<file path="src/rtl/ccip_c0_rd_arb_pkg.sv">
// Shared types for the c0 read-request arbiter: a minimal CCI-P c0 slice
// (request/response headers and channel bundles) plus arbiter helpers.
package ccip_c0_rd_arb_pkg;

    typedef enum logic [1:0] {
        eCL_LEN_1 = 2'b00,
        eCL_LEN_2 = 2'b01,
        eCL_LEN_4 = 2'b11
    } t_ccip_clLen;

    typedef enum logic [3:0] {
        eREQ_RDLINE_I = 4'h4,
        eREQ_RDLINE_S = 4'h5
    } t_ccip_c0_req;

    typedef enum logic [3:0] {
        eRSP_RDLINE = 4'h0,
        eRSP_UMSG   = 4'h4
    } t_ccip_c0_rsp;

    typedef logic [15:0]  t_ccip_mdata;
    typedef logic [41:0]  t_ccip_clAddr;
    typedef logic [511:0] t_ccip_clData;

    typedef struct packed {
        logic [1:0]   vc_sel;
        logic [1:0]   rsvd1;
        t_ccip_clLen  cl_len;
        t_ccip_c0_req req_type;
        logic [5:0]   rsvd0;
        t_ccip_clAddr address;
        t_ccip_mdata  mdata;
    } t_ccip_c0_ReqMemHdr;

    typedef struct packed {
        logic [1:0]   vc_used;
        logic         rsvd1;
        logic         hit_miss;
        logic [1:0]   rsvd0;
        logic [1:0]   cl_num;
        t_ccip_c0_rsp resp_type;
        t_ccip_mdata  mdata;
    } t_ccip_c0_RspMemHdr;

    typedef struct packed {
        t_ccip_c0_ReqMemHdr hdr;
        logic               valid;
    } t_if_ccip_c0_Tx;

    typedef struct packed {
        t_ccip_c0_RspMemHdr hdr;
        t_ccip_clData       data;
        logic               rspValid;
        logic               mmioRdValid;
        logic               mmioWrValid;
    } t_if_ccip_c0_Rx;

    localparam int ARB_NUM_REQ = 2;

    // Requester id carried in the Mdata tag bit.
    typedef logic t_arb_src;

    // Lines moved by one request: cl_len + 1 (1, 2 or 4 for legal encodings).
    function automatic logic [2:0] lineCount(input t_ccip_clLen clLen);
        return {1'b0, clLen} + 3'd1;
    endfunction

endpackage

</file>
<file path="src/rtl/ccip_c0_rd_arb_credit.sv">
// Outstanding-line counter for one requester: +len on issue, -1 per response
// beat, net update when both happen together, never below 0 or above the cap.
module ccip_c0_rd_arb_credit
    import ccip_c0_rd_arb_pkg::*;
#(
    parameter int MAX_OUTSTANDING = 128,
    parameter int CNT_W           = $clog2(MAX_OUTSTANDING) + 1
) (
    input  logic             clk,
    input  logic             reset,
    input  logic [2:0]       reqLen,
    input  logic             incValid,
    input  logic             decValid,
    output logic [CNT_W-1:0] count,
    output logic             fits,
    output logic             decErr
);

    localparam logic [CNT_W:0] MAX_CNT = (CNT_W+1)'(MAX_OUTSTANDING);

    logic [CNT_W:0] withReq;
    logic [CNT_W:0] nxt;
    logic           decOk;

    // Headroom check for the pending request and next-count arithmetic.
    always_comb begin
        withReq = {1'b0, count} + (CNT_W+1)'(reqLen);
        fits    = (withReq <= MAX_CNT);
        decOk   = decValid && (count != '0);
        decErr  = decValid && (count == '0);
        nxt     = {1'b0, count};
        if (incValid) nxt = nxt + (CNT_W+1)'(reqLen);
        if (decOk)    nxt = nxt - (CNT_W+1)'(1);
        if (nxt > MAX_CNT) nxt = MAX_CNT;
    end

    // Counter register.
    always_ff @(posedge clk) begin
        if (reset) count <= '0;
        else       count <= nxt[CNT_W-1:0];
    end

endmodule

</file>
<file path="src/rtl/ccip_c0_rd_arb.sv">
// Two-way round-robin arbiter for the CCI-P c0 read-request channel.
// Requester 0 is the DMA engine, requester 1 the app's direct-read port.
// The source id rides in Mdata[TAG_BIT] so responses can be steered back.
module ccip_c0_rd_arb
    import ccip_c0_rd_arb_pkg::*;
#(
    parameter int MAX_OUTSTANDING = 128,
    parameter int TAG_BIT         = 15,
    parameter int CNT_W           = $clog2(MAX_OUTSTANDING) + 1
) (
    input  logic               clk,
    input  logic               reset,
    input  logic               req0_valid,
    input  t_ccip_c0_ReqMemHdr req0_hdr,
    output logic               req0_ready,
    input  logic               req1_valid,
    input  t_ccip_c0_ReqMemHdr req1_hdr,
    output logic               req1_ready,
    output t_if_ccip_c0_Tx     c0Tx,
    input  logic               c0TxAlmFull,
    input  t_if_ccip_c0_Rx     c0Rx,
    output t_if_ccip_c0_Rx     rsp0_c0Rx,
    output t_if_ccip_c0_Rx     rsp1_c0Rx,
    input  logic               quiesce,
    output logic               idle,
    output logic [CNT_W-1:0]   outstanding0,
    output logic [CNT_W-1:0]   outstanding1,
    output logic               tag_err
);

    logic [2:0]         len0, len1;
    logic               fits0, fits1;
    logic               elig0, elig1;
    logic               grant0, grant1;
    logic               accept;
    t_arb_src           grantSrc;
    t_arb_src           lastGrant;
    t_ccip_c0_ReqMemHdr issueHdr;
    logic               rspFwd, rspTag;
    logic               dec0, dec1;
    logic               err0, err1;
    t_if_ccip_c0_Rx     rspClean;

    assign len0 = lineCount(req0_hdr.cl_len);
    assign len1 = lineCount(req1_hdr.cl_len);

    ccip_c0_rd_arb_credit #(
        .MAX_OUTSTANDING(MAX_OUTSTANDING),
        .CNT_W          (CNT_W)
    ) credit0 (
        .clk     (clk),
        .reset   (reset),
        .reqLen  (len0),
        .incValid(grant0),
        .decValid(dec0),
        .count   (outstanding0),
        .fits    (fits0),
        .decErr  (err0)
    );

    ccip_c0_rd_arb_credit #(
        .MAX_OUTSTANDING(MAX_OUTSTANDING),
        .CNT_W          (CNT_W)
    ) credit1 (
        .clk     (clk),
        .reset   (reset),
        .reqLen  (len1),
        .incValid(grant1),
        .decValid(dec1),
        .count   (outstanding1),
        .fits    (fits1),
        .decErr  (err1)
    );

    // Eligibility and round-robin grant; the side not granted last wins a tie.
    always_comb begin
        elig0  = req0_valid && !reset && !c0TxAlmFull && !quiesce && fits0;
        elig1  = req1_valid && !reset && !c0TxAlmFull && !quiesce && fits1;
        grant0 = 1'b0;
        grant1 = 1'b0;
        if (elig0 && elig1) begin
            grant0 = (lastGrant == 1'b1);
            grant1 = (lastGrant == 1'b0);
        end else begin
            grant0 = elig0;
            grant1 = elig1;
        end
        accept   = grant0 || grant1;
        grantSrc = grant1;
        issueHdr = grantSrc ? req1_hdr : req0_hdr;
        issueHdr.mdata[TAG_BIT] = grantSrc;
    end

    assign req0_ready = grant0;
    assign req1_ready = grant1;

    // Response steering: only RDLINE beats are forwarded, tag bit stripped.
    always_comb begin
        rspFwd = c0Rx.rspValid && (c0Rx.hdr.resp_type == eRSP_RDLINE) &&
                 !c0Rx.mmioRdValid && !c0Rx.mmioWrValid;
        rspTag = c0Rx.hdr.mdata[TAG_BIT];
        dec0   = rspFwd && !rspTag;
        dec1   = rspFwd && rspTag;
        rspClean                    = c0Rx;
        rspClean.hdr.mdata[TAG_BIT] = 1'b0;
        rspClean.rspValid           = 1'b0;
        rspClean.mmioRdValid        = 1'b0;
        rspClean.mmioWrValid        = 1'b0;
    end

    // Registered request issue toward MPF.
    always_ff @(posedge clk) begin
        if (reset) begin
            c0Tx <= '0;
        end else begin
            c0Tx.valid <= accept;
            c0Tx.hdr   <= issueHdr;
        end
    end

    // Registered response delivery to the owning requester.
    always_ff @(posedge clk) begin
        if (reset) begin
            rsp0_c0Rx <= '0;
            rsp1_c0Rx <= '0;
        end else begin
            rsp0_c0Rx          <= rspClean;
            rsp0_c0Rx.rspValid <= dec0;
            rsp1_c0Rx          <= rspClean;
            rsp1_c0Rx.rspValid <= dec1;
        end
    end

    // Round-robin pointer; reset to 1 so requester 0 wins the first tie.
    always_ff @(posedge clk) begin
        if (reset)       lastGrant <= 1'b1;
        else if (accept) lastGrant <= grantSrc;
    end

    // Sticky flag for a response that arrived with no matching credit.
    always_ff @(posedge clk) begin
        if (reset)            tag_err <= 1'b0;
        else if (err0 || err1) tag_err <= 1'b1;
    end

    // Drain indicator, one cycle behind the counters.
    always_ff @(posedge clk) begin
        if (reset) idle <= 1'b0;
        else       idle <= quiesce && (outstanding0 == '0) && (outstanding1 == '0);
    end

endmodule

</file>
<file path="config.mk">
export PLATFORM = ihp-sg13g2
export DESIGN_NAME = ccip_c0_rd_arb
export DESIGN_NICKNAME = d
export VERILOG_FILES = /design/src/rtl/ccip_c0_rd_arb_pkg.sv /design/src/rtl/ccip_c0_rd_arb_credit.sv /design/src/rtl/ccip_c0_rd_arb.sv
export SDC_FILE = /design/constraint.sdc
export NUM_CORES = 1
export LEC_CHECK = 0
export BUFFER_PORTS_ARGS = -buffer_cell sg13g2_buf_2
export CORE_AREA = 22 22 619 622
export CTS_CLUSTER_DIAMETER = 40
export CTS_CLUSTER_SIZE = 5
export DETAILED_ROUTE_END_ITERATION = 7
export DIE_AREA = 0 0 641 644
export PLACE_DENSITY = 0.35
export SYNTH_ARGS = -nofsm -noshare
export SYNTH_HDL_FRONTEND = slang
export SYNTH_SLANG_ARGS = --single-unit
</file>
<file path="constraint.sdc">
create_clock -name clk -period 4.45 [get_ports clk]
set_clock_uncertainty 0.15 [all_clocks]
set_input_delay 0.445 -clock clk [delete_from_list [all_inputs] [get_ports clk]]
set_output_delay 0.445 -clock clk [all_outputs]
set_load 0.01 [all_outputs]
</file>
<file path="ihp-sg13g2_excerpts/config.mk">
# Excerpt of ihp-sg13g2/config.mk
# The design's config.mk overrides what is set with ?=.
export DONT_USE_CELLS += \
sg13g2_lgcp_1 \
sg13g2_sighold \
sg13g2_slgcp_1 \
sg13g2_dfrbp_2
export MIN_ROUTING_LAYER    ?= Metal2
export MAX_ROUTING_LAYER    ?= Metal5
</file>
<file path="ihp-sg13g2_excerpts/tech.lef">
# Excerpt of ihp-sg13g2/lef/sg13g2_tech.lef
LAYER Metal1
  TYPE ROUTING ;
  DIRECTION HORIZONTAL ;
  PITCH 0.42 ;
  WIDTH 0.16 ;
END Metal1
LAYER Metal2
  TYPE ROUTING ;
  DIRECTION VERTICAL ;
  PITCH 0.48 ;
  WIDTH 0.20 ;
END Metal2
LAYER Metal3
  TYPE ROUTING ;
  DIRECTION HORIZONTAL ;
  PITCH 0.42 ;
  WIDTH 0.20 ;
END Metal3
LAYER Metal4
  TYPE ROUTING ;
  DIRECTION VERTICAL ;
  PITCH 0.48 ;
  WIDTH 0.20 ;
END Metal4
LAYER Metal5
  TYPE ROUTING ;
  DIRECTION HORIZONTAL ;
  PITCH 0.42 ;
  WIDTH 0.20 ;
END Metal5
# Excerpt of ihp-sg13g2/lef/sg13g2_stdcell.lef
SITE CoreSite
  CLASS CORE ;
  SIZE 0.48 BY 3.78 ;
END CoreSite
</file>
<file path="ihp-sg13g2_excerpts/setRC.tcl">
# Excerpt of ihp-sg13g2/setRC.tcl
# Resistance in kohm and capacitance in pF, per um of wire. Final timing uses extracted values instead.
set_layer_rc -layer Metal2 -resistance 2.53519E-03 -capacitance 1.69121E-04
set_layer_rc -layer Metal3 -resistance 1.54329E-03 -capacitance 1.82832E-04
set_layer_rc -layer Metal4 -resistance 6.31424E-04 -capacitance 1.66454E-04
set_layer_rc -layer Metal5 -resistance 6.84051E-04 -capacitance 8.57431E-05
set_wire_rc -signal -resistance 2.07259E-03 -capacitance 1.73072E-04
set_wire_rc -clock -resistance 2.48603E-03 -capacitance 1.44812E-04
</file>
<file path="ihp-sg13g2_excerpts/cells.lib">
/* An excerpt, not the whole library; the values are those that the flow read. Cells: for some kinds
   of gate, the type with the most total area after synthesis (run 1). Some cells of the worst setup
   path after layout (run 1) are included. Delay tables are given for some arcs of that path. Where
   several tables fit an arc's edges, the slowest sets its delay; tables that set no delay on this
   path are left out. The other tables are samples, cut to their first index points. Other cells,
   attributes and tables are omitted. */
/* ihp-sg13g2/lib/sg13g2_stdcell_typ_1p20V_25C.lib */
library (sg13g2_stdcell_typ_1p20V_25C) {
  delay_model : table_lookup;
  capacitive_load_unit (1,pf);
  leakage_power_unit : "1pW";
  time_unit : "1ns";
  voltage_unit : "1V";
  nom_temperature : 25;
  nom_voltage : 1.2;
  operating_conditions (sg13g2_stdcell_typ_1p20V_25C) {
    process : 1;
    temperature : 25;
    voltage : 1.2;
  }
  lu_table_template (TIMING_DELAY_7x7ds1) {
    variable_1 : input_net_transition;
    variable_2 : total_output_net_capacitance;
  }
  power_lut_template (passive_POWER_7x1ds1) {
    variable_1 : input_transition_time;
  }
  cell (sg13g2_a21o_1) {
    area : 12.7008;
    pin (X) {
      direction : "output";
      function : "((A1*A2)+B1)";
      max_capacitance : 0.3;
      timing () {
        related_pin : "B1";
        timing_sense : positive_unate;
        timing_type : combinational;
        when : "(A1 * !A2)";
        cell_rise (TIMING_DELAY_7x7ds1) {
          index_1 ("0.0186, 0.0966, 0.174, 0.3294, 0.6408, 1.263, 2.5074");
          index_2 ("0.001, 0.0234, 0.039, 0.0648, 0.108, 0.18, 0.3");
          values ( \
            "0.0528939, 0.119182, 0.162454, 0.234033, 0.353477, 0.552233, 0.883901", \
            "0.0869486, 0.154797, 0.198204, 0.269648, 0.389098, 0.588219, 0.919637", \
            "0.1082, 0.178382, 0.221807, 0.293328, 0.412742, 0.611809, 0.94361", \
            "0.137853, 0.21279, 0.256154, 0.327663, 0.447181, 0.64617, 0.977618", \
            "0.178423, 0.263195, 0.306937, 0.377996, 0.497731, 0.696729, 1.02797", \
            "0.22932, 0.331993, 0.376173, 0.446838, 0.56613, 0.765371, 1.09687", \
            "0.294517, 0.42102, 0.470715, 0.5439, 0.663556, 0.86313, 1.19448" \
          );
        }
      }
    }
    pin (A1) {
      direction : "input";
      capacitance : 0.00271758;
    }
    pin (A2) {
      direction : "input";
      capacitance : 0.00280734;
    }
    pin (B1) {
      direction : "input";
      capacitance : 0.00263163;
    }
  }
  cell (sg13g2_buf_1) {
    area : 7.2576;
    cell_leakage_power : 110.317;
    pin (X) {
      direction : "output";
      function : "A";
      max_capacitance : 0.3;
    }
    pin (A) {
      direction : "input";
      capacitance : 0.00226339;
    }
  }
  cell (sg13g2_dfrbpq_1) {
    area : 48.9888;
    cell_leakage_power : 510.516;
    pin (Q) {
      direction : "output";
      function : "IQ";
      max_capacitance : 0.3;
    }
    pin (CLK) {
      direction : "input";
      capacitance : 0.00276968;
      internal_power () {
        rise_power (passive_POWER_7x1ds1) {
          index_1 ("0.0186, 0.0966, 0.174");
          values ( \
            "0.0110468, 0.0106605, 0.0106869" \
          );
        }
      }
    }
    pin (D) {
      direction : "input";
      capacitance : 0.00141962;
    }
    pin (RESET_B) {
      direction : "input";
      capacitance : 0.00508666;
    }
    ff (IQ,IQN) {
      clear : "RESET_B'";
      clocked_on : "CLK";
      next_state : "D";
    }
  }
  cell (sg13g2_nand2_1) {
    area : 7.2576;
    cell_leakage_power : 81.2456;
    pin (Y) {
      direction : "output";
      function : "!(A*B)";
      max_capacitance : 0.3;
    }
    pin (A) {
      direction : "input";
      capacitance : 0.00288593;
    }
    pin (B) {
      direction : "input";
      capacitance : 0.00297812;
    }
  }
  cell (sg13g2_nor2b_1) {
    area : 9.072;
    cell_leakage_power : 130.258;
    pin (Y) {
      direction : "output";
      function : "!(A+!B_N)";
      max_capacitance : 0.3;
    }
    pin (A) {
      direction : "input";
      capacitance : 0.00292348;
    }
    pin (B_N) {
      direction : "input";
      capacitance : 0.00226593;
    }
  }
  cell (sg13g2_o21ai_1) {
    area : 9.072;
    pin (Y) {
      direction : "output";
      function : "!((A1+A2)*B1)";
      max_capacitance : 0.3;
      timing () {
        related_pin : "B1";
        timing_sense : negative_unate;
        timing_type : combinational;
        when : "(!A1 * A2)";
        cell_rise (TIMING_DELAY_7x7ds1) {
          index_1 ("0.0186, 0.0966, 0.174, 0.3294, 0.6408, 1.263, 2.5074");
          index_2 ("0.001, 0.0234, 0.039, 0.0648, 0.108, 0.18, 0.3");
          values ( \
            "0.0262113, 0.103863, 0.156151, 0.242507, 0.386914, 0.627693, 1.0289", \
            "0.049992, 0.147256, 0.200681, 0.287231, 0.43188, 0.672791, 1.0747", \
            "0.0625123, 0.18345, 0.241251, 0.329751, 0.474512, 0.715363, 1.11694", \
            "0.0802571, 0.241576, 0.311932, 0.411152, 0.56194, 0.803997, 1.20556", \
            "0.103777, 0.328262, 0.421662, 0.547293, 0.722422, 0.979961, 1.38616", \
            "0.13537, 0.446501, 0.576663, 0.744918, 0.972709, 1.28196, 1.72688", \
            "0.176977, 0.604649, 0.788552, 1.02673, 1.33513, 1.7471, 2.29607" \
          );
        }
      }
    }
    pin (A1) {
      direction : "input";
      capacitance : 0.00337155;
    }
    pin (A2) {
      direction : "input";
      capacitance : 0.0033406;
    }
    pin (B1) {
      direction : "input";
      capacitance : 0.00320963;
    }
  }
}
</file>
Word level (Yosys, flattened, before mapping)
Index checks and enable logic that the tools add are counted.
{"block": "totals", "regBits": 641, "latch_bits": 0, "ram_bits": 0, "romBits": 0, "inputBits": 697, "out_inout_bits": 1181, "memories": 0}
{"block": "classes", "add_sub_neg": 6, "mul": 0, "div": 0, "order_cmp": 4, "n_eq_ne": 0, "n_shift": 0, "n_mux": 9, "bitwise_logic": 1, "n_reduce_logical": 35}
{"operator": "74-bit 2-to-1 mux", "count": 1}
{"operator": "9-bit 2-to-1 mux", "count": 4}
{"operator": "1-bit logical AND", "count": 20}
{"operator": "8-bit by 3-bit adder with 9-bit output", "count": 2}
{"operator": "9-bit by 8-bit > comparator with 1-bit output, second input constant", "count": 2}
{"operator": "9-bit by 8-bit less-or-equal comparator with 1-bit output, second input constant", "count": 2}
{"operator": "9-bit by 1-bit subtractor with 9-bit output, second input constant", "count": 2}
{"operator": "8-bit zero test", "count": 2}
{"operator": "8-bit 2-to-1 mux", "count": 2}
{"operator": "8-bit nonzero test", "count": 2}
{"operator": "2-bit by 1-bit adder with 3-bit output, second input constant", "count": 2}
{"operator": "1-bit zero test", "count": 6}
{"operator": "4-bit zero test", "count": 1}
{"operator": "2-bit OR reduction", "count": 2}
{"operator": "1-bit logical OR", "count": 2}
{"operator": "1-bit 2-to-1 mux", "count": 2}
{"operator": "1-bit inverter", "count": 1}

Depth between registers and ports, before layout
Gate-level depths: netlist (run 1).
{"block": "depth", "depth_word": 12, "depth_mapped": 13, "depth_no_buf": 9}

By module
Synthesis (run 1) repeated with hierarchy kept, for this count alone.
{"block": "unflattened", "hier_cells": 2283, "area_unflattened_um2": 46350.5}
{"mod": "ccip_c0_rd_arb", "instances": 1, "cells_per_inst": 2049, "area_per_inst_um2": 43251.7, "seq_area_each_um2": 30324.1}
{"mod": "ccip_c0_rd_arb_credit", "instances": 2, "cells_per_inst": 117, "area_per_inst_um2": 1549.4, "seq_area_each_um2": 391.9}

Least setup slack after synthesis (run 1)
OpenSTA, ideal clock, no wires.
{"block": "synth_timing", "kind": "input to register", "startpoint": "input port reset", "endpoint": "register credit1.count[1]", "setup_time_ps": 116, "t_arrival_ps": 1769, "t_required_ps": 4184, "slack_ps": 2415, "stages": 12, "path_buffers": 4, "cell_sequence": "buf_1 > or3_1 > buf_4 > nand2b_1 > nor2b_2 > nand2_2 > a221oi_1 > buf_4 > a21oi_2 > a221oi_1 > buf_1 > and2_1"}
{"block": "synth_via", "elab_chain_cells": 12}
{"element": "start: declaration", "line_no": "ccip_c0_rd_arb.sv:12", "rtl": "input logic reset,"}
{"element": "1-bit zero test", "line_no": "ccip_c0_rd_arb.sv:77, ccip_c0_rd_arb.sv:78"}
{"element": "1-bit logical AND (on tied branches) (4 in a row)", "line_no": "ccip_c0_rd_arb.sv:77, ccip_c0_rd_arb.sv:78"}
{"element": "1-bit logical AND", "line_no": "ccip_c0_rd_arb.sv:81", "rtl": "if (elig0 && elig1) begin"}
{"element": "1-bit 2-to-1 mux", "line_no": "ccip_c0_rd_arb.sv:81"}
{"element": "9-bit 2-to-1 mux", "line_no": "ccip_c0_rd_arb_credit.sv:32", "rtl": "if (incValid) nxt = nxt + (CNT_W+1)'(reqLen);"}
{"element": "9-bit by 1-bit subtractor with 9-bit output", "line_no": "ccip_c0_rd_arb_credit.sv:33", "rtl": "if (decOk) nxt = nxt - (CNT_W+1)'(1);"}
{"element": "9-bit 2-to-1 mux", "line_no": "ccip_c0_rd_arb_credit.sv:33"}
{"element": "9-bit by 8-bit > comparator with 1-bit output", "line_no": "ccip_c0_rd_arb_credit.sv:34", "rtl": "if (nxt > MAX_CNT) nxt = MAX_CNT;"}
{"element": "2-bit OR reduction (no source line)"}
{"element": "end signal: assignment", "line_no": "ccip_c0_rd_arb_credit.sv:40", "rtl": "else count <= nxt[CNT_W-1:0];"}
{"element": "end: declaration", "line_no": "ccip_c0_rd_arb_credit.sv:14", "rtl": "output logic [CNT_W-1:0] count,"}
Several ways; a longest one is shown, not always the timed one.
A chain may end at the register's enable or synchronous reset.

Worst setup path after layout (run 1)
{"block": "layout_timing", "startpoint": "input port req0_hdr[69] (netlist name)", "endpoint": "register c0Tx[18] (netlist name)"}
{"block": "layout_via", "elab_chain_cells": 7}
{"element": "start: declaration", "line_no": "ccip_c0_rd_arb.sv:14", "rtl": "input t_ccip_c0_ReqMemHdr req0_hdr,"}
{"element": "2-bit by 1-bit adder with 3-bit output", "line_no": "ccip_c0_rd_arb_pkg.sv:65", "rtl": "return {1'b0, clLen} + 3'd1;"}
{"element": "8-bit by 3-bit adder with 9-bit output", "line_no": "ccip_c0_rd_arb_credit.sv:27", "rtl": "withReq = {1'b0, count} + (CNT_W+1)'(reqLen);"}
{"element": "9-bit by 8-bit less-or-equal comparator with 1-bit output", "line_no": "ccip_c0_rd_arb_credit.sv:28", "rtl": "fits = (withReq <= MAX_CNT);"}
{"element": "1-bit logical AND", "line_no": "ccip_c0_rd_arb.sv:77", "rtl": "elig0 = req0_valid && !reset && !c0TxAlmFull && !quiesce && fits0;"}
{"element": "1-bit logical AND", "line_no": "ccip_c0_rd_arb.sv:81"}
{"element": "1-bit 2-to-1 mux", "line_no": "ccip_c0_rd_arb.sv:81"}
{"element": "74-bit 2-to-1 mux", "line_no": "ccip_c0_rd_arb.sv:90", "rtl": "issueHdr = grantSrc ? req1_hdr : req0_hdr;"}
{"element": "end: declaration", "line_no": "ccip_c0_rd_arb.sv:19", "rtl": "output t_if_ccip_c0_Tx c0Tx,"}
Every way passes these cells.

The excerpt's cells in the synthesized netlist (run 1)
{"cell_type": "dfrbpq_1", "count": 635, "total_area_um2": 31107.9}
{"cell_type": "nor2b_1", "count": 548, "total_area_um2": 4971.5}
{"cell_type": "buf_1", "count": 637, "total_area_um2": 4623.1}
{"cell_type": "nand2_1", "count": 160, "total_area_um2": 1161.2}
{"cell_type": "o21ai_1", "count": 85, "total_area_um2": 771.1}
{"cell_type": "a21o_1", "count": 10, "total_area_um2": 127.0}
{"cell_type": "other types (34)", "count": 224, "total_area_um2": 2634.2}
{"cell_type": "all cells", "count": 2299, "total_area_um2": 45396.0}

Slew, load and delay along the final worst setup path (run 1)
Extracted parasitics: loads include the wires, and delays are computed at the effective capacitance, not at the whole load.
{"block": "layout_path_start", "kind": "input to register", "input_arrival_ns": 0.4450}
{"cell_type": "dlygate4sd3_1", "pins": "A to X", "edges": "rise to rise", "wire_delay_in_ns": 0.0009, "in_slew_ns": 0.0017, "fanout": 1, "output_load_pF": 0.0263, "arc_delay_ns": 0.4219, "t_out_ns": 0.8678}
{"cell_type": "buf_2", "pins": "A to X", "edges": "rise to rise", "wire_delay_in_ns": 0.0013, "in_slew_ns": 0.1209, "fanout": 7, "output_load_pF": 0.0303, "arc_delay_ns": 0.1467, "t_out_ns": 1.0158}
{"cell_type": "a21o_1", "pins": "B1 to X", "edges": "rise to rise", "wire_delay_in_ns": 0.0004, "in_slew_ns": 0.0729, "fanout": 2, "output_load_pF": 0.0079, "arc_delay_ns": 0.0974, "t_out_ns": 1.1136}
{"cell_type": "a221oi_1", "pins": "A2 to Y", "edges": "rise to fall", "wire_delay_in_ns": 0.0000, "in_slew_ns": 0.0467, "fanout": 2, "output_load_pF": 0.0113, "arc_delay_ns": 0.1140, "t_out_ns": 1.2276}
{"cell_type": "o21ai_1", "pins": "A1 to Y", "edges": "fall to rise", "wire_delay_in_ns": 0.0001, "in_slew_ns": 0.1286, "fanout": 6, "output_load_pF": 0.0478, "arc_delay_ns": 0.4345, "t_out_ns": 1.6622}
{"cell_type": "nand2_2", "pins": "B to Y", "edges": "rise to fall", "wire_delay_in_ns": 0.0025, "in_slew_ns": 0.4891, "fanout": 6, "output_load_pF": 0.0320, "arc_delay_ns": 0.2309, "t_out_ns": 1.8956}
{"cell_type": "inv_2", "pins": "A to Y", "edges": "fall to rise", "wire_delay_in_ns": 0.0006, "in_slew_ns": 0.1728, "fanout": 5, "output_load_pF": 0.0297, "arc_delay_ns": 0.1149, "t_out_ns": 2.0111}
{"cell_type": "buf_2", "pins": "A to X", "edges": "rise to rise", "wire_delay_in_ns": 0.0007, "in_slew_ns": 0.0974, "fanout": 8, "output_load_pF": 0.0540, "arc_delay_ns": 0.1736, "t_out_ns": 2.1854}
{"cell_type": "buf_1", "pins": "A to X", "edges": "rise to rise", "wire_delay_in_ns": 0.0024, "in_slew_ns": 0.1165, "fanout": 7, "output_load_pF": 0.0334, "arc_delay_ns": 0.1822, "t_out_ns": 2.3700}
{"cell_type": "buf_1", "pins": "A to X", "edges": "rise to rise", "wire_delay_in_ns": 0.0005, "in_slew_ns": 0.1419, "fanout": 8, "output_load_pF": 0.0376, "arc_delay_ns": 0.2010, "t_out_ns": 2.5716}
{"cell_type": "buf_1", "pins": "A to X", "edges": "rise to rise", "wire_delay_in_ns": 0.0006, "in_slew_ns": 0.1590, "fanout": 6, "output_load_pF": 0.0283, "arc_delay_ns": 0.1801, "t_out_ns": 2.7522}
{"cell_type": "buf_1", "pins": "A to X", "edges": "rise to rise", "wire_delay_in_ns": 0.0004, "in_slew_ns": 0.1218, "fanout": 7, "output_load_pF": 0.0287, "arc_delay_ns": 0.1708, "t_out_ns": 2.9235}
{"cell_type": "buf_1", "pins": "A to X", "edges": "rise to rise", "wire_delay_in_ns": 0.0005, "in_slew_ns": 0.1233, "fanout": 6, "output_load_pF": 0.0231, "arc_delay_ns": 0.1557, "t_out_ns": 3.0797}
{"cell_type": "nand2_1", "pins": "B to Y", "edges": "rise to fall", "wire_delay_in_ns": 0.0003, "in_slew_ns": 0.1012, "fanout": 1, "output_load_pF": 0.0037, "arc_delay_ns": 0.0734, "t_out_ns": 3.1533}
{"cell_type": "o21ai_1", "pins": "B1 to Y", "edges": "fall to rise", "wire_delay_in_ns": 0.0000, "in_slew_ns": 0.0414, "fanout": 1, "output_load_pF": 0.0044, "arc_delay_ns": 0.0459, "t_out_ns": 3.1992}
{"cell_type": "dlygate4sd3_1", "pins": "A to X", "edges": "rise to rise", "wire_delay_in_ns": 0.0000, "in_slew_ns": 0.0827, "fanout": 1, "output_load_pF": 0.0018, "arc_delay_ns": 0.3812, "t_out_ns": 3.5804}
{"block": "layout_capture", "t_arrival_ns": 3.5804, "t_required_ns": 4.6200, "slack_ns": 1.0395}

==> results.tsv, run 1 <==
stage	metric	value	unit
status	run status	finished, violations left	
status	failing checks	max-fanout violations	
route	routed wire length	275000	um
final_layout	number of fill cells	24700	
clock_network	post-CTS setup buffers	0	
logic_synthesis	synth top area cells	dfrbpq_1 (69%), nor2b_1 (11%), buf_1 (10%), nand2_1 (2.6%), o21ai_1 (1.7%)	
sta	post-route minimum period	3.41	ns
sta	Worst slew margin	0.713	
critical_path	crit start category	input pin	
clock_network	Clock Latency Late Sink	0.44	ns
clock_network	# hold bufs at CTS	685	
logic_synthesis	Seq cells post-synth	635	
critical_path	R2R setup slack	1.18	ns
sta	Slew Limit Fails	0	
critical_path	crit end category	register	
route	drt first pass iters	4	
route	Iter 0 DRT Violations	1267	
min_path	Worst Hold Launch	req1_hdr[69]	
run	MaxCap Viol Count	0	
critical_path	crit-path leading delay family	buffers and inverters	
logic_synthesis	top cell type by total area after synthesis	dfrbpq_1	
critical_path	critical path class	in -> reg	
critical_path	critical path required time	4.62	ns
critical_path	Crit-path slowest cell	o21ai_1	
min_path	worst min-delay path endpoint	c0Tx[70]	
route	via count	24800	
logic_synthesis	Synth Flop Type	dfrbpq_1	
power_and_ir_drop	Clock power frac	0.536	
route	residual DRC count	0	
clock_network	Clock Sinks	635	
power_and_ir_drop	Pwr Total	0.0213	W
die	tap cells	0	
clock_network	clk slew on worst S/H paths	0.02	ns
global_routing	grt total ovfl	0	
power_and_ir_drop	power share of the combinational group	0.079	
clock_network	CTS root buffer	buf_16	
min_path	worst hold path type	in -> reg	
route	wire per inst	51.5	um
clock_network	CTS max path bufs	4	
sta	setup ws final	1.04	ns
sta	max-fanout violation count	1	
critical_path	worst path cell trace	dlygate4sd3_1 > buf_2 > a21o_1 > a221oi_1 > o21ai_1 > nand2_2 > inv_2 > buf_2 > buf_1 > buf_1 > buf_1 > buf_1 > buf_1 > nand2_1 > o21ai_1 > dlygate4sd3_1	
die	io pins	1878	
final_layout	final core utilization	0.242	
route	Detail Route Antenna Nets	0	
critical_path	critical path buffer and inverter count	10	
logic_synthesis	Cell Area, Synth	45400	um2
logic_synthesis	most numerous cell in the Yosys netlist	buf_1	
logic_synthesis	Synth top cells by count	buf_1 (637), dfrbpq_1 (635), nor2b_1 (548)	
power_and_ir_drop	PwrDens	246	nW/um2
die	die area	413000	um2
global_routing	vias in the first global route	27700	
critical_path	Worst Reg-to-Reg Cells	14	
placement	post-DP HPWL	244000	um
power_and_ir_drop	leakage	17600	nW
final_layout	share of post-route cells with drive strength above 1	0.413	
final_layout	final std cells w/o fill	5345	
logic_synthesis	sequential element share of the synthesized area	0.685	
critical_path	critical path peak fanout	8	
clock_network	CTS Buf Count	241	
clock_network	CTS resizes	0	
sta	period utilization	0.766	
critical_path	worst endpoint data arrival time	3.58	ns
power_and_ir_drop	sequential power share	0.386	
placement	Post-Place Worst Slack	1.21	ns
die	Die W	641	um
sta	Worst-Margin Slew	0.720	ns
critical_path	reg2reg end	c0Tx[18]	
global_routing	first-pass GRT wire length	342000	um
final_layout	register area	31100	um2
clock_network	CTS tree	done	
critical_path	origin of the critical flop-to-flop path	credit0.count[3]	
die	DIE HEIGHT	644	um
power_and_ir_drop	NetSw	0.00396	W
global_routing	Global Route Usage Sum	0.0833	
critical_path	Slowest Stage Delay on Critical Path	0.43	ns
placement	IO Port Bufs	1869	
power_and_ir_drop	maximum vdd drop	6.18	mV
global_routing	largest net degree at the start of global routing	17	
logic_synthesis	synthesis warning total	1	
sta	upper clock frequency limit	0.293	GHz
die	Placeable Area	356000	um2
sta	Fin. Hold Viols	0	
power_and_ir_drop	P_int	0.0173	W
logic_synthesis	Syn Area/Cell	19.7	um2
power_and_ir_drop	switching share of power	0.186	
global_routing	antenna violations before repair	7	
sta	Finish-stage setup viols	0	
placement	gpl congestion	0.670	
min_path	Min-Delay Path Depth	3	
logic_synthesis	post-synth top area share	0.685	
die	Initial Util	0.127	
sta	RSZ-0062 raised after global routing	false	
logic_synthesis	Post-Synthesis Cells	2299	
clock_network	H-tree Lvls	5	
sta	final setup TNS	0	ns
die	Std-Cell Rows	158	
final_layout	area of the multi-input gates	9050	um2
final_layout	Area Overhead vs Synth	90.2	%
logic_synthesis	distinct cell type count after synthesis	40	
route	via/cell ratio	4.65	
critical_path	CP dominant cell by count	buf_1	
final_layout	Final nets	5906	
placement	Placed Cells	4281	
-- cells by family (layout without fill, tap and decap cells) --
logic type,Yosys count,in the layout,synth area share
AOI/OAI and AO/OA,134,134,0.0289
DFF,635,635,0.685
xor gates and xnor gates,18,18,0.00576
buffers and inverters,678,3083,0.115
muxes,8,8,0.00320
other,2,643,0.000320
and+or+nand+nor,824,824,0.162
-- layer usage --
| layer | wire [um] | share of wire | vias up | GRT usage |
|---|---|---|---|---|
| Metal5 | 1850 | 0.0067 | - | 0.00187 |
| Metal4 | 7230 | 0.026 | 39 | 0.00652 |
| Metal3 | 124000 | 0.45 | 412 | 0.137 |
| Metal2 | 142000 | 0.52 | 11800 | 0.194 |
| Metal1 | - | - | 12600 | - |
-- power by group through the flow --
stage	Combinational, W	Sequential (W)	Clock (W)
2_1_floorplan	0.000427	0.00819	0
3_3_place_gp	0.00129	0.00824	0
3_5_place_dp	0.00128	0.00824	0
4_1_cts	0.00170	0.00820	0.0115
5_1_grt	0.00181	0.00822	0.0118
6_report	0.00167	0.00819	0.0114
-- worst register-to-register path: stages (launching register included) --
cell and delay [ns]:
dfrbpq_1 0.26, and3_1 0.24, a21oi_1 0.15, o21ai_1 0.43
nand2_2 0.23, inv_2 0.12, buf_2 0.17, buf_1 0.18
buf_1 0.20, buf_1 0.18, buf_1 0.17, buf_1 0.16
nand2_1 0.07, o21ai_1 0.05, dlygate4sd3_1 0.38
-- stage by stage --
stage	cell area (um2)	hold slack [ns]
after detailed placement	62800	0.161
after global placement	62800	0.158
after floorplan	50000	0.162
final	86300	0.157
after global routing	86300	0.104
after CTS	86300	0.0668
-- final cells by class --
cell class              instances  share of cell area
clock buffers                 268               0.134
flip-flops and latches        635               0.360
multi-input cells             984               0.105
tie cells                     641              0.0539
diodes                          2            0.000126
repair buffers               2692               0.338
inverters                      14            0.000904
clock inverters               109             0.00820
-- how the worst max path moves through the flow --
stage | depth (start not counted) | to | from
floorplan | 12 | credit1.count[1] | reset
global placement | 8 | credit1.count[3] | c0Rx[533]
detailed placement | 8 | credit1.count[1] | c0Rx[533]
CTS | 14 | c0Tx[15] | credit0.count[3]
global route | 14 | c0Tx[18] | credit0.count[3]
finish | 16 | c0Tx[18] | req0_hdr[69]
-- flip-flops by register name, indices dropped and copies added (netlist names) --
| name | flops |
|---|---|
| lastGrant | 1 |
| rsp0_c0Rx | 1 |
| rsp1_c0Rx | 540 |
| idle | 1 |
| c0Tx | 75 |
| credit0.count | 8 |
| credit1.count | 8 |
| tag_err | 1 |
-- placed cells by master (no fill, tap or decap), drive strengths merged, types with 10 or more instances in the layout --
cell            n
nor2           19
tiehi         635
nor3           13
a21o           10
inv           123
xnor2          10
and2           13
o21ai          85
dfrbpq        635
dlygate4sd3   685
nand2b         10
nand2         161
a21oi          25
buf          2275
nor2b         549
Note: power is estimated with default switching activity, not from simulation.
==> run 2: changes to the inputs <==
Settings changed: CORE_AREA 22 22 619 622 to 22 22 628 631, DIE_AREA 0 0 641 644 to 0 0 650 653.
Clock period 4.45 ns to 3.4 ns, I/O delays scaled along.
==> results.tsv, run 2 (synthesis gave the netlist of run 1 again) <==
stage	metric	value	unit	change
die	DIE HEIGHT	653	um	+1.4%
sta	Worst slew margin	0.809		+0.0961
critical_path	Crit-path slowest cell	dlygate4sd3_1		
critical_path	worst endpoint data arrival time	3.16	ns	-0.42 ns
critical_path	crit-path leading delay family	buffers and inverters		
critical_path	origin of the critical flop-to-flop path	credit0.count[3]		
die	tap cells	0		unchanged
critical_path	Slowest Stage Delay on Critical Path	0.42	ns	about the same
placement	IO Port Bufs	1869		unchanged
sta	upper clock frequency limit	0.334	GHz	
power_and_ir_drop	switching share of power	0.187		+0.00126
min_path	Worst Hold Launch	c0Rx[2]		
global_routing	largest net degree at the start of global routing	17		unchanged
final_layout	final core utilization	0.238		-0.00471
sta	period utilization	0.880		
critical_path	CP Depth	14		-2
clock_network	CTS tree	done		
critical_path	worst path cell trace	dlygate4sd3_1 > buf_2 > a21o_1 > a221oi_1 > o21ai_1 > nand2_2 > inv_2 > buf_1 > buf_1 > buf_1 > buf_1 > nand2_1 > o21ai_1 > dlygate4sd3_1		
critical_path	CP dominant cell by count	buf_1		
critical_path	crit end category	register		
clock_network	clk slew on worst S/H paths	0.02	ns	about the same
min_path	worst min-delay path endpoint	rsp1_c0Rx[2]		
clock_network	CTS root buffer	buf_16		
final_layout	most frequent cells in the layout	buf_2 (1870), dlygate4sd3_1 (692), dfrbpq_1 (635), tiehi (635), nor2b_1 (548)		
final_layout	area of the multi-input gates	9050	um2	unchanged
critical_path	R2R setup slack	0.51	ns	-0.67 ns
clock_network	H-tree Lvls	5		unchanged
route	wire per inst	51.4	um	-0.23%
route	Metal4 wire len	6500	um	-10%
route	Detail Route Antenna Nets	0		unchanged
route	drt first pass iters	5		+1
die	Std-Cell Rows	160		+1.3%
power_and_ir_drop	maximum vdd drop	5.67	mV	-8.3%
min_path	Min-Delay Path Depth	4		+1
power_and_ir_drop	NetSw	0.00532	W	+34%
sta	Worst-Margin Slew	0.479	ns	-0.241 ns
final_layout	number of flip-flops in the largest register	540		unchanged
clock_network	CTS max path bufs	4		unchanged
placement	Post-Place Worst Slack	0.614	ns	-0.597 ns
global_routing	Global Route Usage Sum	0.0810		-0.00237
sta	setup ws final	0.409	ns	-0.631 ns
placement	gpl congestion	0.659		-1.7%
critical_path	Worst Reg-to-Reg Cells	12		-2
critical_path	critical path buffer and inverter count	8		-2
sta	post-route minimum period	2.99	ns	
sta	Fin. Hold Viols	0		unchanged
route	DR WL Metal3	125000	um	+0.74%
die	Die W	650	um	+1.4%
power_and_ir_drop	sequential power share	0.378		-0.008
global_routing	grt total ovfl	0		unchanged
route	via count	24800		-0.19%
status	failing checks	max-fanout violations		
critical_path	critical path peak fanout	8		unchanged
final_layout	register area	31100	um2	unchanged
power_and_ir_drop	P_int	0.0230	W	+33%
sta	max-fanout violation count	1		unchanged
die	Placeable Area	366000	um2	+2.8%
power_and_ir_drop	Clock power frac	0.544		+0.008
global_routing	vias in the first global route	27700		+0.029%
sta	Finish-stage setup viols	0		unchanged
final_layout	Final nets	5933		+0.46%
sta	Slew Limit Fails	0		unchanged
route	wl on Metal2	142000	um	about the same
route	residual DRC count	0		unchanged
die	die area	424000	um2	+2.8%
final_layout	number of fill cells	25300		+2.6%
sta	RSZ-0062 raised after global routing	false		
final_layout	Largest regs	rsp1_c0Rx: 540 flops, c0Tx: 75 flops		
route	Iter 0 DRT Violations	1123		-11%
global_routing	antenna violations before repair	5		-2
die	Initial Util	0.124		-0.00349
final_layout	Area Overhead vs Synth	91.7	%	
sta	final setup TNS	0	ns	unchanged
final_layout	register name with the most flops	rsp1_c0Rx		
global_routing	first-pass GRT wire length	341000	um	-0.47%
die	io pins	1878		unchanged
critical_path	critical path class	in -> reg		
power_and_ir_drop	power share of the combinational group	0.078		about the same
route	routed wire length	277000	um	+0.42%
critical_path	crit start category	input pin		
placement	post-DP HPWL	244000	um	about the same
power_and_ir_drop	Pwr Total	0.0284	W	+33%
power_and_ir_drop	leakage	18200	nW	+3.6%
final_layout	ant diodes	0		-2
route	via/cell ratio	4.61		-0.84%
run	MaxCap Viol Count	0		unchanged
final_layout	most common cell after layout, fill and taps aside	buf_2		
final_layout	share of post-route cells with drive strength above 1	0.412		-0.000796
critical_path	reg2reg end	c0Tx[25]		
min_path	worst hold path type	in -> reg		
status	run status	finished, violations left		
critical_path	critical path required time	3.57	ns	-1.05 ns
clock_network	Clock Sinks	635		unchanged
power_and_ir_drop	PwrDens	326	nW/um2	+32%
route	Highest Signal Layer	Metal5		
clock_network	Clock Latency Late Sink	0.45	ns	about the same
clock_network	CTS resizes	0		unchanged
clock_network	CTS Buf Count	248		+2.9%
-- run 2: cell types whose count changed in the layout (fill, tap and decap cells not counted), sizes merged --
cell / previous run / this run
dlygate4sd3: 685 / 692
buf: 2275 / 2293
inv: 123 / 135
antennanp: 2 / 0
-- run 2: how the worst max path moves through the flow --
| stage | start | end |
|---|---|---|
| after floorplan | credit1.count[3] | credit0.count[1] |
| after global placement | req0_hdr[68] | c0Tx[72] |
| after detailed placement | req0_hdr[68] | c0Tx[34] |
| after CTS | credit0.count[3] | req1_ready |
| after global routing | credit0.count[3] | req1_ready |
| final | req0_hdr[69] | c0Tx[25] |
-- run 2: through the flow --
stage	instance area [um2]	hold slack, ns	cells
3_5_place_dp	63000	0.187	4294
6_report	87000	0.160	5380
5_1_grt	87000	0.0205	5380
4_1_cts	87000	0.00472	5380
2_1_floorplan	50000	0.162	2938
3_3_place_gp	63000	0.185	4294
-- run 2: what timing repair did --
action	CTS	global route
hold endpoints to repair	616	0
hold buffers	692	0
setup buffers	0	0
-- run 2: metal layers --
metal,vias to the layer above,track usage
Metal1,12700,-
Metal2,11700,0.187
Metal3,433,0.134
Metal4,48,0.00545
Metal5,-,0.00310
-- run 2: worst register-to-register path, delay by kind of cell (launching register included) --
kind | cells | stage delay, ns
AOI/OAI and AO/OA | 3 | 0.54
buffers and inverters | 6 | 1.29
DFF | 1 | 0.25
and+or+nand+nor | 3 | 0.53
-- run 2: layout make-up --
type | instances | area share
clock buffer | 273 | 0.138
clock inverter | 121 | 0.00899
inverter | 14 | 0.000897
multi-input combinational | 984 | 0.104
sequential | 635 | 0.357
tie | 641 | 0.0535
timing repair buffer | 2712 | 0.337
-- run 2: power by group through the flow --
| stage | logic [W] | clock network, W | registers, W |
|---|---|---|---|
| final | 0.00222 | 0.0154 | 0.0107 |
| after global routing | 0.00239 | 0.0160 | 0.0107 |
| after CTS | 0.00225 | 0.0156 | 0.0107 |
| after detailed placement | 0.00170 | 0 | 0.0108 |
| after global placement | 0.00171 | 0 | 0.0108 |
| after floorplan | 0.000559 | 0 | 0.0107 |
==> run 3: changes to the inputs <==
Settings changed: CORE_AREA 22 22 628 631 to 22 22 619 622, DIE_AREA 0 0 650 653 to 0 0 641 644, PLACE_DENSITY 0.35 to not set, PLACE_DENSITY_LB_ADDON set to 0.15.
Clock period 3.4 ns to 3.8 ns, I/O delays scaled along.
==> results.tsv, run 3 (synthesis gave the netlist of run 1 again) <==
stage	metric	value	unit	change
status	run status	finished, violations left		
status	failing checks	max-fanout violations		
route	wl on Metal2	144000	um	+0.96%
final_layout	most frequent cells in the layout	buf_2 (1869), dlygate4sd3_1 (686), dfrbpq_1 (635), tiehi (635), nor2b_1 (548)		
sta	Slew Limit Fails	0		unchanged
clock_network	H-tree Lvls	5		unchanged
sta	upper clock frequency limit	0.337	GHz	
sta	period utilization	0.781		
critical_path	worst endpoint data arrival time	3.15	ns	about the same
critical_path	critical path required time	3.98	ns	+0.41 ns
clock_network	CTS Buf Count	258		+4.0%
final_layout	Final nets	5929		-0.067%
critical_path	CP dominant cell by count	buf_1		
global_routing	vias in the first global route	27200		-1.9%
sta	Finish-stage setup viols	0		unchanged
placement	Post-Place Worst Slack	0.884	ns	+0.269 ns
die	Die W	641	um	-1.4%
critical_path	Worst Reg-to-Reg Cells	12		unchanged
clock_network	CTS root buffer	buf_16		
final_layout	final core utilization	0.246		+0.00870
sta	setup ws final	0.831	ns	+0.423 ns
route	Iter 0 DRT Violations	1090		-2.9%
critical_path	critical path buffer and inverter count	8		unchanged
die	io pins	1878		unchanged
critical_path	origin of the critical flop-to-flop path	credit0.count[3]		
min_path	Min-Delay Path Depth	4		unchanged
final_layout	ant diodes	0		unchanged
final_layout	final instance area	87700	um2	+0.83%
route	routed wire length	274000	um	-0.81%
route	Metal4 wire len	3300	um	-49%
critical_path	Crit-path slowest cell	dlygate4sd3_1		
clock_network	CTS resizes	0		unchanged
clock_network	Clock Sinks	635		unchanged
final_layout	share of post-route cells with drive strength above 1	0.414		+0.00208
critical_path	worst path cell trace	dlygate4sd3_1 > buf_2 > a21o_1 > a221oi_1 > o21ai_1 > nand2_2 > inv_2 > buf_1 > buf_1 > buf_1 > buf_1 > nand2_1 > o21ai_1 > dlygate4sd3_1		
final_layout	register name with the most flops	rsp1_c0Rx		
final_layout	number of fill cells	24600		-2.8%
power_and_ir_drop	leakage	17600	nW	-3.8%
sta	Fin. Hold Viols	0		unchanged
global_routing	Global Route Usage Sum	0.0831		+0.00211
run	MaxCap Viol Count	0		unchanged
global_routing	antenna violations before repair	9		+4
route	residual DRC count	0		unchanged
power_and_ir_drop	Pwr Total	0.0262	W	-7.7%
route	Detail Route Antenna Nets	0		unchanged
min_path	worst hold path type	in -> reg		
critical_path	crit-path leading delay family	buffers and inverters		
power_and_ir_drop	maximum vdd drop	4.46	mV	-21%
sta	max-fanout violation count	1		unchanged
final_layout	Area Overhead vs Synth	93.3	%	
global_routing	largest net degree at the start of global routing	17		unchanged
clock_network	CTS max path bufs	4		unchanged
die	DIE HEIGHT	644	um	-1.4%
global_routing	first-pass GRT wire length	340000	um	-0.12%
clock_network	clk slew on worst S/H paths	0.02	ns	about the same
sta	Worst-Margin Slew	0.722	ns	+0.242 ns
critical_path	crit start category	input pin		
global_routing	grt total ovfl	0		unchanged
route	via/cell ratio	4.55		-1.1%
critical_path	critical path class	in -> reg		
clock_network	Clock Latency Late Sink	0.46	ns	about the same
critical_path	reg2reg end	c0Tx[3]		
placement	gpl congestion	0.665		+1.0%
sta	Worst slew margin	0.712		-0.0966
min_path	worst min-delay path endpoint	c0Tx[70]		
critical_path	critical path peak fanout	8		unchanged
sta	final setup TNS	0	ns	unchanged
placement	placed inst area	62900	um2	-0.11%
final_layout	most common cell after layout, fill and taps aside	buf_2		
critical_path	Slowest Stage Delay on Critical Path	0.40	ns	-0.02 ns
die	die area	413000	um2	-2.7%
placement	IO Port Bufs	1869		unchanged
critical_path	crit end category	register		
die	tap cells	0		unchanged
placement	post-DP HPWL	243000	um	-0.43%
final_layout	number of flip-flops in the largest register	540		unchanged
route	via count	24600		-0.88%
route	DR WL Metal3	125000	um	about the same
power_and_ir_drop	PwrDens	299	nW/um2	-8.4%
route	wire per inst	50.8	um	-1.1%
final_layout	Largest regs	rsp1_c0Rx: 540 flops, c0Tx: 75 flops		
die	Initial Util	0.127		+0.00349
min_path	Worst Hold Launch	req1_hdr[69]		
critical_path	R2R setup slack	0.87	ns	+0.36 ns
sta	RSZ-0062 raised after global routing	false		
die	Std-Cell Rows	158		-1.3%
die	Placeable Area	356000	um2	-2.7%
clock_network	CTS tree	done		
route	drt first pass iters	5		unchanged
sta	post-route minimum period	2.97	ns	
==> run 3: worst max path at each step <==
| stage | from | end | slack [ns] | depth (start not counted) |
|---|---|---|---|---|
| CTS | credit0.count[3] | c0Tx[3] | 0.81 | 12 |
| global route | credit0.count[3] | c0Tx[1] | 0.55 | 12 |
| finish | req0_hdr[69] | c0Tx[3] | 0.83 | 14 |
| global placement | reset | credit1.count[6] | 0.85 | 9 |
| floorplan | reset | credit1.count[1] | 1.83 | 12 |
| detailed placement | reset | credit1.count[3] | 0.88 | 9 |
==> run 3: worst register-to-register path, stage by stage (launching register included) <==
cell and delay (ns):
dfrbpq_1 0.26, and3_1 0.25, a21oi_1 0.15, o21ai_1 0.31, nand2_2 0.20, inv_2 0.16
buf_1 0.20, buf_1 0.24, buf_1 0.20, buf_1 0.17, nand2_1 0.08, o21ai_1 0.05
dlygate4sd3_1 0.39
==> run 3: metrics by stage <==
stage                     cells  hold WS, ns
after floorplan            2938        0.162
after global placement     4286        0.151
after detailed placement   4286        0.157
after CTS                  5394       0.0448
after global routing       5394       0.0731
final                      5394        0.155
==> run 3: layout make-up <==
class	count	area, um2	area share
Sequential cell	635	31100	0.355
Timing Repair Buffer	2698	29200	0.333
Clock buffer	292	12800	0.146
Multi-Input combinational cell	984	9050	0.103
Tie cell	641	4650	0.0530
Clock inverter	130	827	0.00943
Inverter	14	78.0	0.000889
==> run 3: what timing repair did <==
action / in CTS / in global routing
hold buffers: 686 / 0
setup buffers: 0 / 0
endpoints found under the hold margin: 614 / 0
==> run 3: per-layer routing <==
layer / vias up / GRT usage / part of all wire
Metal2: 11500 / 0.194 / 0.52
Metal4: 54 / 0.00217 / 0.012
Metal3: 313 / 0.138 / 0.46
Metal5: - / 0.00255 / 0.0087
Metal1: 12700 / - / -
==> run 3: where the power goes <==
part | internal (W) | total, W | switching (W)
registers | 0.00939 | 0.00958 | 0.000193
clock network | 0.0109 | 0.0147 | 0.00375
logic | 0.00103 | 0.00195 | 0.000921
total | 0.0213 | 0.0262 | 0.00487
